$ cat src/rtl/product_accumulator.sv
// Multiply-accumulate back end: sums groups of up to LEN unsigned products from the
// upstream n-bit multiplier and hands each group result downstream over valid/ready.
module product_accumulator #(
  parameter int unsigned n     = 16,
  parameter int unsigned GUARD = 4,
  parameter int unsigned LEN   = 4
) (
  input  logic                         clk,
  input  logic                         rst,
  input  logic                         in_valid,
  output logic                         in_ready,
  input  logic [2*n-1:0]               prod,
  input  logic                         in_last,
  output logic                         out_valid,
  input  logic                         out_ready,
  output logic [2*n+GUARD-1:0]         sum,
  output logic [$clog2(LEN+1)-1:0]     count,
  output logic                         overflow
);

  localparam int unsigned AW = 2 * n + GUARD;
  localparam int unsigned CW = $clog2(LEN + 1);

  typedef enum logic {StAccum, StHold} state_e;

  state_e          state_q, state_d;
  logic [AW-1:0]   acc_q, acc_d;
  logic [CW-1:0]   cnt_q, cnt_d;
  logic            ovf_q, ovf_d;
  logic            close;
  logic [AW:0]     total;

  // Extra top bit of the running total captures the carry out of the accumulator.
  assign total = {1'b0, acc_q} + {{(GUARD + 1){1'b0}}, prod};

  // Handshake outputs are a pure function of the state.
  always_comb begin
    in_ready  = (state_q == StAccum);
    out_valid = (state_q == StHold);
  end

  // Next-state: accumulate while in StAccum, wait for the consumer in StHold.
  always_comb begin
    state_d = state_q;
    acc_d   = acc_q;
    cnt_d   = cnt_q;
    ovf_d   = ovf_q;
    close   = 1'b0;
    unique case (state_q)
      StAccum: begin
        if (in_valid) begin
          acc_d = total[AW-1:0];
          cnt_d = cnt_q + CW'(1);
          ovf_d = ovf_q | total[AW];
          if ((cnt_q == CW'(LEN - 1)) || in_last) begin
            close   = 1'b1;
            state_d = StHold;
          end
        end
      end
      StHold: begin
        if (out_ready) begin
          state_d = StAccum;
          acc_d   = '0;
          cnt_d   = '0;
          ovf_d   = 1'b0;
        end
      end
      default: state_d = StAccum;
    endcase
  end

  // State and accumulator registers.
  always_ff @(posedge clk or posedge rst) begin
    if (rst) begin
      state_q <= StAccum;
      acc_q   <= '0;
      cnt_q   <= '0;
      ovf_q   <= 1'b0;
    end else begin
      state_q <= state_d;
      acc_q   <= acc_d;
      cnt_q   <= cnt_d;
      ovf_q   <= ovf_d;
    end
  end

  // Result registers load only on the edge that closes a group, so they stay stable in StHold.
  always_ff @(posedge clk or posedge rst) begin
    if (rst) begin
      sum      <= '0;
      count    <= '0;
      overflow <= 1'b0;
    end else if (close) begin
      sum      <= acc_d;
      count    <= cnt_d;
      overflow <= ovf_d;
    end
  end

endmodule

$ cat config.mk
export PLATFORM = asap7
export DESIGN_NAME = product_accumulator
export DESIGN_NICKNAME = d
export VERILOG_FILES = /design/src/rtl/product_accumulator.sv
export SDC_FILE = /design/constraint.sdc
export NUM_CORES = 1
export LEC_CHECK = 0
export BUFFER_PORTS_ARGS = -buffer_cell BUFx2_ASAP7_75t_R
export CORE_ASPECT_RATIO = 1.5
export CORE_UTILIZATION = 28
export CORNER = TC
export DETAILED_ROUTE_END_ITERATION = 8
export PLACE_DENSITY_LB_ADDON = 0.15
export RECOVER_POWER = 50
export SYNTH_ARGS = -nofsm -noshare
export SYNTH_HDL_FRONTEND = slang
export SYNTH_SLANG_ARGS = --single-unit
$ cat constraint.sdc
# times in ps, capacitances in fF
create_clock -name clk -period 510 [get_ports clk]
set_clock_uncertainty 5 [all_clocks]
set_input_delay 76.5 -clock clk [delete_from_list [all_inputs] [get_ports clk]]
set_output_delay 76.5 -clock clk [all_outputs]
set_load 1 [all_outputs]
Word-level counts from Yosys, hierarchy flattened
Index checks and enable logic that the tools add are counted.
Widths: inputs -> output; s select.

word-level totals
  output and inout port bits = 42
  register bits = 81
  logic and storage cells = 27

cells by class
  mux-type cells = 14
  reductions and logical operators = 1
  add/sub/neg operators = 2
  bitwise gates (word level) = 2
  eq/ne operators = 1

operators with widths
  cell                 count
  $mux 36              2
  $pmux 36 s2          1
  $add 36x32->37       1
  $mux 1               6
  $mux 3               2
  $pmux 3 s2           1
  $pmux 1 s2           2
  $add 3x1->3 const B  1
  $eq 3x2->1 const B   1
  $logic_or 1x1->1     1
  $not 1->1            1
  $or 1x1->1           1

Logic depth before layout (Yosys ltp)
Gate-level depths: netlist of run 1.

  depth in word-level cells = 5
  depth in mapped cells = 13

Worst setup path after synthesis of run 1
No wires, ideal clock.

  kind = register -> register
  from = register acc_q[0]
  to = register sum[16]
  stages on the path, launching flop included = 13
  path slack = 100.8 ps
  clock period less this slack = 409.2 ps
  arrival time = 383.7 ps
  setup time = 20.5 ps
  path through = DFFASRHQNx1 INVx1 AND2x2 FAx1 MAJx2 MAJx2 OAI22x1 OA211x2 BUFx6f AOI21x1 XNOR2x2 AND5x1 AO221x2

between the ends
  cells in the longest elaborated chain, start to end = 3

RTL lines
  item                      line  source
  start: declaration        27    logic [AW-1:0] acc_q, acc_d;
  start signal: assignment  77    acc_q <= '0;
  start signal: assignment  82    acc_q <= acc_d;
  $add 36x32->37            34    assign total = {1'b0, acc_q} + {{(GUARD + 1){1'b0}}, prod};
  $mux 36                   51    if (in_valid) begin
  $pmux 36 s2               49    unique case (state_q)
  end signal: assignment    91    sum <= '0;
  end signal: assignment    95    sum <= acc_d;
  end: declaration          16    output logic [2*n+GUARD-1:0] sum,

No other way between the ends.
A chain may end at the register's enable or synchronous reset.

Final worst setup path of run 1
Ends and elaborated chain as after synthesis.

==> metrics.md, run 1 <==
| Metric | Value |
|---|---|
| Initial core utilization | `28.4%` |
| Hold Vio Cnt, Final | `0` |
| DR WL M4 | `175 microns` |
| Dpl cell area | `121 sq um` |
| Mapped Cells | `867` |
| PwrDens | `11,800 nW/um^2` |
| Setup TNS | `0 ps` |
| RR Startpoint | `acc_q[0]` |
| Buf/Inv on CP | `1` |
| Largest net degree at the start of global routing | `67` |
| Min cycle time layout | `445 ps` |
| Port bufs | `78` |
| Place WS | `45.3 ps` |
| M2 WL | `1150 microns` |
| Netlist cell types | `49` |
| Min-delay src | `in_last` |
| Asr flop ratio synth | `100%` |
| Iter 0 DRT Violations | `181` |
| Seq/Total Area, Yosys | `27.8%` |
| RSZ-0062 raised after global routing | `false` |
| WL M3 | `1670 microns` |
| Result of the run | `finished, violations left` |
| Crit Path Category | `reg -> reg` |
| Final period util | `87.3%` |
| Crit-path max cell delay | `61 ps` |
| Finished Cell Area | `124 sq um` |
| Static Leak | `85.1 nW` |
| Detailed placement HPWL | `2330 microns` |
| Clock-pin slew on the worst setup and hold paths | `19 ps` |
| Hold Buf Count CTS | `0` |
| Syn Std Cell Area | `110 sq um` |
| PnR worst setup slack | `65.0 ps` |
| Setup bufs post-CTS | `0` |
| Top cell type's share of synthesized area | `27.8%` |
| Most common cell in the netlist | `INVx1` |
| Multi-input logic area | `70.6 sq um` |
| Root Driver | `BUFx8` |
| Post-CTS sizing | `0` |
| CTS Buf Count | `9` |
| Measured slew at the worst slew-check pin | `494 ps` |
| Worst reg-to-reg path cell count | `11` |
| I/O pin cnt | `79` |
| TritonCTS clock tree | `done` |
| CP delay by family, top | `compound AO/OA/AOI/OAI gates` |
| Nature of the critical path endpoint | `flop` |
| Via-per-instance ratio | `7.31` |
| Data required time at the worst endpoint | `545 ps` |
| FF+latch area | `30.7 sq um` |
| Fin cells | `1,182` |
| Synth Area per Inst | `0.127 sq um` |
| Slowest-stage cell, CP | `DFFASRHQNx1` |
| Highest routed metal layer | `M5` |
| Reg2Reg Setup Slack | `65 ps` |
| Critical path cell sequence | `INVx1, AND2x2, FAx1, MAJx2, MAJx2, OAI22x1, OA211x2, AOI21x1, XNOR2x2, AND5x1, AO221x2` |
| Core Area | `388 sq um` |
| Die H | `26.3 microns` |
| Final #Nets | `1,037` |
| All-Layer GR Usage | `7.79%` |
| Top post-synthesis cells by area | `DFFASRHQNx1, AND2x2, XNOR2x2` |
| DRC viols | `0` |
| Area leader, netlist | `DFFASRHQNx1` |
| H-tree levels | `3` |
| Maximum buffer depth of the clock tree | `2` |
| First-pass GRT wire length | `4560 microns` |
| P&R area growth vs syn | `12.2%` |
| Filler cells | `2,002` |
| First-pass DRT Iterations | `4` |
| Row cnt | `89` |
| Max-cap violation count | `1` |
| CP max FO | `7` |
| Synth warnings | `1` |
| Drt wl/cell | `2.60 microns` |
| Die span in x | `18.2 microns` |
| ANT cells | `0` |
| Max-Slew Margin vs Limit | `-54.4%` |
| Worst skew pair latency | `58 ps` |
| Achievable Freq | `2250 MHz` |
| GRT overflow | `0` |
| CTS Sinks | `81` |
| VDD IR max | `2230 uV` |
| Hold EP | `count[2]` |
| Min-Delay Path Class | `in -> reg` |
| GP Congestion | `0.565` |
| Max-slew violation count | `55` |
| Die Area | `479 sq um` |
| Via count | `8,637` |
| Post-Route WL | `3070 microns` |
| #FFs+latches synth | `81` |
| RR Endpoint | `sum[16]` |
| Placed Cells incl. Taps | `1,166` |
| CP Launch Type | `flop` |
| Dominant synthesized flop cell | `DFFASRHQNx1` |
| Violated checks | `capacitance limit, slew limit` |
| Vias in the first global route | `8,018` |
| Final setup violation count | `0` |
| Most used cell, CP | `MAJx2` |
| Share of cells above drive strength 1 | `38.4%` |
| Crit path DAT | `480 ps` |
| Post-DRT Antenna Nets | `0` |
| Post-synth top cells | `INVx1, AND2x2, DFFASRHQNx1` |
| Worst hold path cell count | `4` |
[state kept, by name, indices dropped and copies added (netlist names)]
name       count
acc_q         36
ovf_q          1
count          3
overflow       1
cnt_q          3
out_valid      1
sum           36
[worst max-delay path by stage]
stage               slack [ps]  cells past startpoint       to  startpoint
finish                      65                     11  sum[16]    acc_q[0]
global route                54                     11  sum[16]    acc_q[0]
CTS                         64                     11  sum[16]    acc_q[0]
detailed placement          45                     11  sum[16]     prod[0]
global placement            47                     11  sum[16]     prod[0]
floorplan                  101                     12  sum[16]    acc_q[0]
[tightest hold or removal path, delay by kind of cell]
family | cells | cell delay, ps
compound gates | 1 | 12
buf+inv | 2 | 23
simple gates | 1 | 9
[power breakdown]
part           leakage (nW)  switching (mW)  total [mW]  internal [mW]
logic                  68.2           0.467       0.930          0.464
registers              13.7          0.0696       0.371          0.301
clock network          3.22          0.0820       0.158         0.0755
[per-layer routing]
metal	up-vias	GRT usage [%]
M1	3255	-
M2	5006	16.3
M3	324	17.3
M4	52	1.80
M5	0	2.14
M6	0	0
M7	-	0
[area by class of cell]
class                           count  area share [%]
Clock buffer                       10            1.44
Clock inverter                      6           0.495
Tie cell                           81            2.86
Timing Repair Buffer               89            5.41
Sequential cell                    81            24.8
Tap cell                          178            4.19
Multi-Input combinational cell    633            57.0
Inverter                          104            3.76
[kinds of logic after synthesis]
family | count (synthesis) | share of synthesized area, %
flip-flops | 81 | 27.8
AO/OA/AOI/OAI | 261 | 28.7
buffers and inverters | 152 | 8.13
other | 1 | 0.0397
adder cells (fa/ha/maj) | 16 | 1.98
AND/OR/NAND/NOR | 303 | 25.6
XOR/XNOR | 53 | 7.73
[placed cells by master (no fill, tap or decap), types with 29 or more instances in the layout]
cell and n:
INVx1 97, AND2x2 89, DFFASRHQNx1 81, TIEHIx1 81, BUFx2 79, AO21x1 74, NAND2x1 50, XNOR2x2 44
AND3x1 42, OA21x2 41, AO221x1 34, OA211x2 29
[stage by stage]
stage	hold slack (ps)	utilization [%]	power [mW]
floorplan	56.2	-	1.16
global placement	58.4	31.3	1.31
detailed placement	58.9	31.3	1.31
CTS	39.8	31.9	1.47
global route	41.8	31.9	1.52
finish	43.1	31.9	1.46
Power figures use the tool's default switching activity.
==> run 2, diff against run 1 <==
ABC_AREA = 1   (was not set)
==> run 2 against run 1 <==
The flow finishes with violations (slew limit). Largest power group unchanged. Combinational power rose by 14%. Global-route usage fell by 0.68 points. Flip-flop and latch count is the same. Synthesized area down 6.2%. Clock power barely moved. Setup slack better by 59 ps. Critical path type unchanged. Final area down 3.8%. Register-to-register slack improved by 59 ps. Wire length shrank 17%. Synthesized cell count grew 3.2%. Count of clock-buffer cells in the layout grew 2. Non-clock buffer count is 2 lower.
==> metrics.md, run 2 <==
| Metric | Value |
|---|---|
| Dominant synthesized flop cell | `DFFASRHQNx1` |
| CP max FO | `4 (-3)` |
| Detailed placement HPWL | `2070 microns (-11%)` |
| Post-synth top cells | `INVx1, AOI21x1, NAND2x1` |
| Worst skew pair latency | `58 ps (about the same)` |
| Core Area | `364 sq um (-6.3%)` |
| Logic pwr share | `66.1% (+2.3 points)` |
| Root Driver | `BUFx8` |
| CP Launch Type | `flop` |
| Final #Nets | `1,084 (+4.5%)` |
| GRT overflow | `0 (unchanged)` |
| Synth warnings | `1 (unchanged)` |
| Violated checks | `slew limit` |
| Syn Std Cell Area | `103 sq um (-6.2%)` |
| Top cell type's share of synthesized area | `29.7% (+1.8 points)` |
| Seq/Total Area, Yosys | `29.7% (+1.8 points)` |
| Final period util | `75.8% (-12 points)` |
| Achievable Freq | `2590 MHz (+15%)` |
| Max-slew violation count | `38 (-31%)` |
| Data required time at the worst endpoint | `543 ps (-2 ps)` |
| Min-Delay Path Class | `in -> reg` |
| Sw Share | `47.6% (+5.3 points)` |
| Via-per-instance ratio | `5.99 (-18%)` |
| Setup bufs post-CTS | `0 (unchanged)` |
| RSZ-0062 raised after global routing | `false` |
| Area leader, netlist | `DFFASRHQNx1` |
| Hold Vio Cnt, Final | `0 (unchanged)` |
| Top post-synthesis cells by area | `DFFASRHQNx1, AOI21x1, NAND2x1` |
| Internal power | `0.841 mW (about the same)` |
| Asr flop ratio synth | `100% (unchanged)` |
| #FFs+latches synth | `81 (unchanged)` |
| Die span in x | `17.7 microns (-2.8%)` |
| Die Area | `452 sq um (-5.6%)` |
| Max-Slew Margin vs Limit | `-7.69% (+47 points)` |
| Vias in the first global route | `7,083 (-12%)` |
| Drt wl/cell | `2.09 microns (-19%)` |
| Top flop regs | `acc_q (36), sum (36)` |
| GP Congestion | `0.574 (+1.6%)` |
| Measured slew at the worst slew-check pin | `345 ps (-149 ps)` |
| NetSw | `0.765 mW (+24%)` |
| Dpl cell area | `117 sq um (-4.0%)` |
| Max-cap violation count | `0 (-1)` |
| Filler cells | `1,952 (-2.5%)` |
| Result of the run | `finished, violations left` |
| Via count | `7,328 (-15%)` |
| Synth Area per Inst | `0.116 sq um (-9.1%)` |
| PwrDens | `13,500 nW/um^2 (+14%)` |
| CTS Sinks | `81 (unchanged)` |
| ANT cells | `0 (unchanged)` |
| Most common cell in the netlist | `INVx1` |
| All-Layer GR Usage | `7.10% (-0.68 points)` |
| Most frequent cells in the layout | `INVx1, AOI21x1, NAND2x1, AND2x2` |
| Final setup violation count | `0 (unchanged)` |
| Commonest non-fill, non-tap cell in the layout | `INVx1` |
| Die H | `25.5 microns (-2.9%)` |
| Port bufs | `78 (unchanged)` |
| Post-Route WL | `2560 microns (-17%)` |
| Largest net degree at the start of global routing | `46 (-31%)` |
| Sequential cell fraction of total power | `23.8% (-1.6 points)` |
| Post-DRT Antenna Nets | `0 (unchanged)` |
| Setup TNS | `0 ps (unchanged)` |
| Netlist cell types | `32 (-35%)` |
| Hold WS | `58.0 ps (+14.9 ps)` |
| Post-CTS sizing | `0 (unchanged)` |
| Maximum buffer depth of the clock tree | `2 (unchanged)` |
| Min cycle time layout | `386 ps (-58.7 ps)` |
| P&R area growth vs syn | `15.1%` |
| Clk pwr share | `10.1% (-0.7 points)` |
| DRC viols | `0 (unchanged)` |
| First-pass DRT Iterations | `2 (-2)` |
| H-tree levels | `3 (unchanged)` |
| Mapped Cells | `895 (+3.2%)` |
| Fin cells | `1,223 (+3.5%)` |
| TritonCTS clock tree | `done` |
| Finished Cell Area | `119 sq um (-3.8%)` |
| VDD IR max | `2090 uV (-6.3%)` |
| First-pass GRT wire length | `3910 microns (-14%)` |
| Nature of the critical path endpoint | `flop` |
| Initial core utilization | `28.5% (about the same)` |
| Share of cells above drive strength 1 | `26.5% (-12 points)` |
| Placed Cells incl. Taps | `1,207 (+3.5%)` |
| Clock-pin slew on the worst setup and hold paths | `19 ps (about the same)` |
| Crit Path Category | `reg -> reg` |
| I/O pin cnt | `79 (unchanged)` |
| Crit path DAT | `419 ps (-61 ps)` |
| Row cnt | `86 (-3.4%)` |
| CTS Buf Count | `9 (unchanged)` |
| Iter 0 DRT Violations | `58 (-68%)` |
| Static Leak | `78.7 nW (-7.6%)` |
| Hold Buf Count CTS | `0 (unchanged)` |
run 2: cell types whose count changed after synthesis, moves of 22 or more:
cell,previous run,this run
AND3x1,42,13
AND4x1,22,0
AO221x1,34,0
AOI21x1,13,111
INVx1,97,183
NAND2x1,50,96
NOR2x1,23,65
OA211x2,29,0
OA21x2,41,9
OAI21x1,12,61
OR3x1,24,0
XNOR2x2,44,18
run 2: per-layer routing:
layer | vias up | wire length [microns] | global-route usage (%)
M1 | 2977 | - | -
M6 | 0 | 0 | 0
M5 | 0 | 65 | 2.05
M7 | - | 0 | 0
M4 | 49 | 112 | 1.60
M3 | 188 | 1410 | 16.2
M2 | 4114 | 968 | 14.4
run 2: kinds of logic after synthesis:
group                      Yosys count  synth area share [%]
adders and majority gates            2                 0.324
xor gates and xnor gates            49                  7.65
other                                1                0.0423
and+or+nand+nor                    282                  24.3
DFF                                 81                  29.7
buffers and inverters              219                  10.2
AOI/OAI and AO/OA                  261                  27.8
run 2: path summary, 6_finish.rpt:
path / slack (ps) / depth (start not counted) / from / endpoint
max: 124 / 12 / acc_q[1] / sum[32]
min: 58 / 3 / prod[0] / acc_q[0]
max reg2reg: 124 / 12 / acc_q[1] / sum[32]
min reg2reg: 65 / 2 / sum[24] / sum[24]
max in group asynchronous: 216 / 3 / rst / acc_q[25]
min in group asynchronous: 89 / 2 / rst / sum[0]
run 2: worst max-delay path: stages (launching register included):
cell and delay [ps]:
DFFASRHQNx1 80, INVx2 26, FAx1 47, NOR2x2 29, AOI21x1 24, INVx2 15
AOI21x1 20, OAI21x1 23, NAND2x1 19, AOI21x1 24, NAND2x1 22, OAI21x1 17
AOI21x1 14
run 2: stage by stage:
step	worst slack, ps	util [%]	total power, mW
after CTS	122	32.8	1.63
final	124	32.7	1.61
after global placement	99.6	32.1	1.46
after detailed placement	95.1	32.1	1.46
after global routing	103	32.7	1.69
after floorplan	151	-	1.29
run 2: power by group through the flow:
| stage | Sequential, mW | Clock [mW] | Combinational [mW] |
|---|---|---|---|
| 2_1_floorplan | 0.379 | 0 | 0.915 |
| 3_3_place_gp | 0.388 | 0 | 1.07 |
| 3_5_place_dp | 0.389 | 0 | 1.08 |
| 4_1_cts | 0.384 | 0.165 | 1.08 |
| 5_1_grt | 0.390 | 0.172 | 1.13 |
| 6_report | 0.382 | 0.161 | 1.06 |
run 2: final cells by class:
class	count	area [sq um]	area share, %
clock buffer	12	2.13	1.79
clock inverter	4	0.408	0.343
tie	81	3.54	2.98
tap	172	5.02	4.21
sequential	81	30.7	25.8
multi-input combinational	594	62.1	52.2
timing repair buffer	87	6.56	5.51
inverter	192	8.56	7.19
==> run 3, diff against run 2 <==
clock period = 377 ps   (was 510 ps; I/O delays follow)
==> run 3 against run 2 <==
The flow still finishes with violations (slew limit). Setup slack worse by 100 ps. Combinational power up 38%. Critical path depth unchanged. Via count up 1.8%. Highest routed layer unchanged.
==> metrics.md, run 3 (synthesized netlist as in run 2, its figures left out) <==
| Metric | Value |
|---|---|
| Result of the run | `finished, violations left` |
| Violated checks | `slew limit` |
| GRT overflow | `0 (unchanged)` |
| Min cycle time layout | `353 ps (-33.2 ps)` |
| Hold EP | `acc_q[18]` |
| Root Driver | `BUFx8` |
| Crit path DAT | `387 ps (-32 ps)` |
| Worst hold path cell count | `4 (+1)` |
| Iter 0 DRT Violations | `44 (-24%)` |
| Crit-path max cell delay | `63 ps (-17 ps)` |
| Commonest non-fill, non-tap cell in the layout | `INVx1` |
| Via-per-instance ratio | `6.05 (+1.0%)` |
| VDD IR max | `2950 uV (+41%)` |
| Maximum buffer depth of the clock tree | `2 (unchanged)` |
| Buf/Inv on CP | `2 (unchanged)` |
| Via count | `7,459 (+1.8%)` |
| Initial core utilization | `28.5% (unchanged)` |
| Largest net degree at the start of global routing | `82 (+78%)` |
| Max-cap violation count | `0 (unchanged)` |
| Place WS | `-1.73 ps (-96.8 ps)` |
| Max-slew violation count | `82 (+120%)` |
| Final period util | `93.7% (+18 points)` |
| Post-CTS sizing | `0 (unchanged)` |
| Hold WS | `40.0 ps (-18.0 ps)` |
| Static Leak | `79.3 nW (+0.77%)` |
| Nature of the critical path endpoint | `flop` |
| Die span in x | `17.7 microns (unchanged)` |
| All-Layer GR Usage | `7.10% (about the same)` |
| Min-delay src | `in_valid` |
| CP max FO | `4 (unchanged)` |
| Final #Nets | `1,094 (+0.92%)` |
| Worst skew pair latency | `57 ps (about the same)` |
| First-pass DRT Iterations | `2 (unchanged)` |
| Die Area | `452 sq um (unchanged)` |
| Share of cells above drive strength 1 | `27.2% (+0.72 points)` |
| Drt wl/cell | `2.09 microns (about the same)` |
| PnR worst setup slack | `23.8 ps (-99.8 ps)` |
| Crit Path Category | `reg -> reg` |
| Achievable Freq | `2830 MHz (+9.4%)` |
| Min-Delay Path Class | `in -> reg` |
| Worst reg-to-reg path cell count | `12 (unchanged)` |
| Critical path cell sequence | `INVx2, FAx1, NOR2x2, AOI21x1, INVx2, AOI21x1, OAI21x1, NAND2x1, AOI21x1, NAND2x1, OAI21x1, AOI21x1` |
| Setup bufs post-CTS | `0 (unchanged)` |
| Post-DRT Antenna Nets | `0 (unchanged)` |
| Max-Slew Margin vs Limit | `-17.6% (-9.9 points)` |
| Row cnt | `86 (unchanged)` |
| P&R area growth vs syn | `15.6%` |
| Reg2Reg Setup Slack | `24 ps (-100 ps)` |
| RSZ-0062 raised after global routing | `false` |
| Post-Route WL | `2580 microns (+0.82%)` |
| First-pass GRT wire length | `3930 microns (+0.54%)` |
| Hold Vio Cnt, Final | `0 (unchanged)` |
| CP delay by family, top | `compound AO/OA/AOI/OAI gates` |
| Slowest-stage cell, CP | `DFFASRHQNx1` |
| Die H | `25.5 microns (unchanged)` |
| Clock-pin slew on the worst setup and hold paths | `18 ps (about the same)` |
| Final setup violation count | `0 (unchanged)` |
| Vias in the first global route | `7,232 (+2.1%)` |
| GP Congestion | `0.562 (-2.0%)` |
| RR Startpoint | `acc_q[1]` |
| PwrDens | `18,100 nW/um^2 (+35%)` |
| Core Area | `364 sq um (unchanged)` |
| CTS Sinks | `81 (unchanged)` |
| RR Endpoint | `sum[32]` |
| Top flop regs | `acc_q (36), sum (36)` |
| H-tree levels | `3 (unchanged)` |
| Hold Buf Count CTS | `0 (unchanged)` |
| Total power | `2.17 mW (+35%)` |
| Detailed placement HPWL | `2060 microns (-0.36%)` |
| Port bufs | `78 (unchanged)` |
| Most used cell, CP | `AOI21x1` |
| ANT cells | `0 (unchanged)` |
| Measured slew at the worst slew-check pin | `376 ps (+31.8 ps)` |
| I/O pin cnt | `79 (unchanged)` |
| CTS Buf Count | `9 (unchanged)` |
| Most frequent cells in the layout | `INVx1, AOI21x1, NAND2x1, AND2x2` |
| TritonCTS clock tree | `done` |
| Data required time at the worst endpoint | `410 ps (-132 ps)` |
| DRC viols | `0 (unchanged)` |
| CP Launch Type | `flop` |
run 3: cell count changes in the layout (fill, tap and decap cells not counted), sizes merged:
cell and change:
BUF +9
run 3: metal layers:
metal / up-vias / routed length, microns / global-route usage (%)
M7: - / 0 / 0
M2: 4218 / 969 / 14.1
M5: 0 / 60 / 1.96
M3: 199 / 1440 / 16.4
M1: 2997 / - / -
M6: 0 / 0 / 0
M4: 45 / 114 / 1.68
run 3: worst max path at each step:
stage,start,to,slack (ps),depth (start not counted)
2_1_floorplan,acc_q[1],sum[32],22,12
3_3_place_gp,prod[0],sum[32],-0.2,14
3_5_place_dp,prod[0],sum[32],-2,14
4_1_cts,acc_q[1],sum[32],22,12
5_1_grt,acc_q[1],sum[32],4,12
6_report,acc_q[1],sum[32],24,12
run 3: tightest hold or removal path: cells and delay by family:
kind                   cells  cell delay, ps
AND/OR/NAND/NOR            1              13
AO/OA/AOI/OAI              1              14
buffers and inverters      2              31
run 3: power breakdown:
group	switching [mW]	total, mW	leakage (nW)	internal, mW
clock network	0.0977	0.196	2.86	0.0979
logic	0.853	1.46	62.3	0.609
registers	0.0848	0.512	14.1	0.427
run 3: layout make-up:
cell class,instances,area [sq um]
fill,1979,244
multi-input combinational,594,62.1
sequential,81,30.7
inverter,192,8.57
timing repair buffer,97,7.44
tap,172,5.02
tie,81,3.54
clock buffer,11,1.82
clock inverter,4,0.350
run 3: stage by stage:
step / setup TNS (ps) / util, % / area (sq um) / cells
6_report: 0 / 32.9 / 120 / 1232
5_1_grt: 0 / 32.9 / 120 / 1232
4_1_cts: 0 / 32.9 / 120 / 1232
3_5_place_dp: -1.92 / 32.3 / 118 / 1217
3_3_place_gp: -0.248 / 32.3 / 118 / 1217
2_1_floorplan: 0 / - / 107 / 975
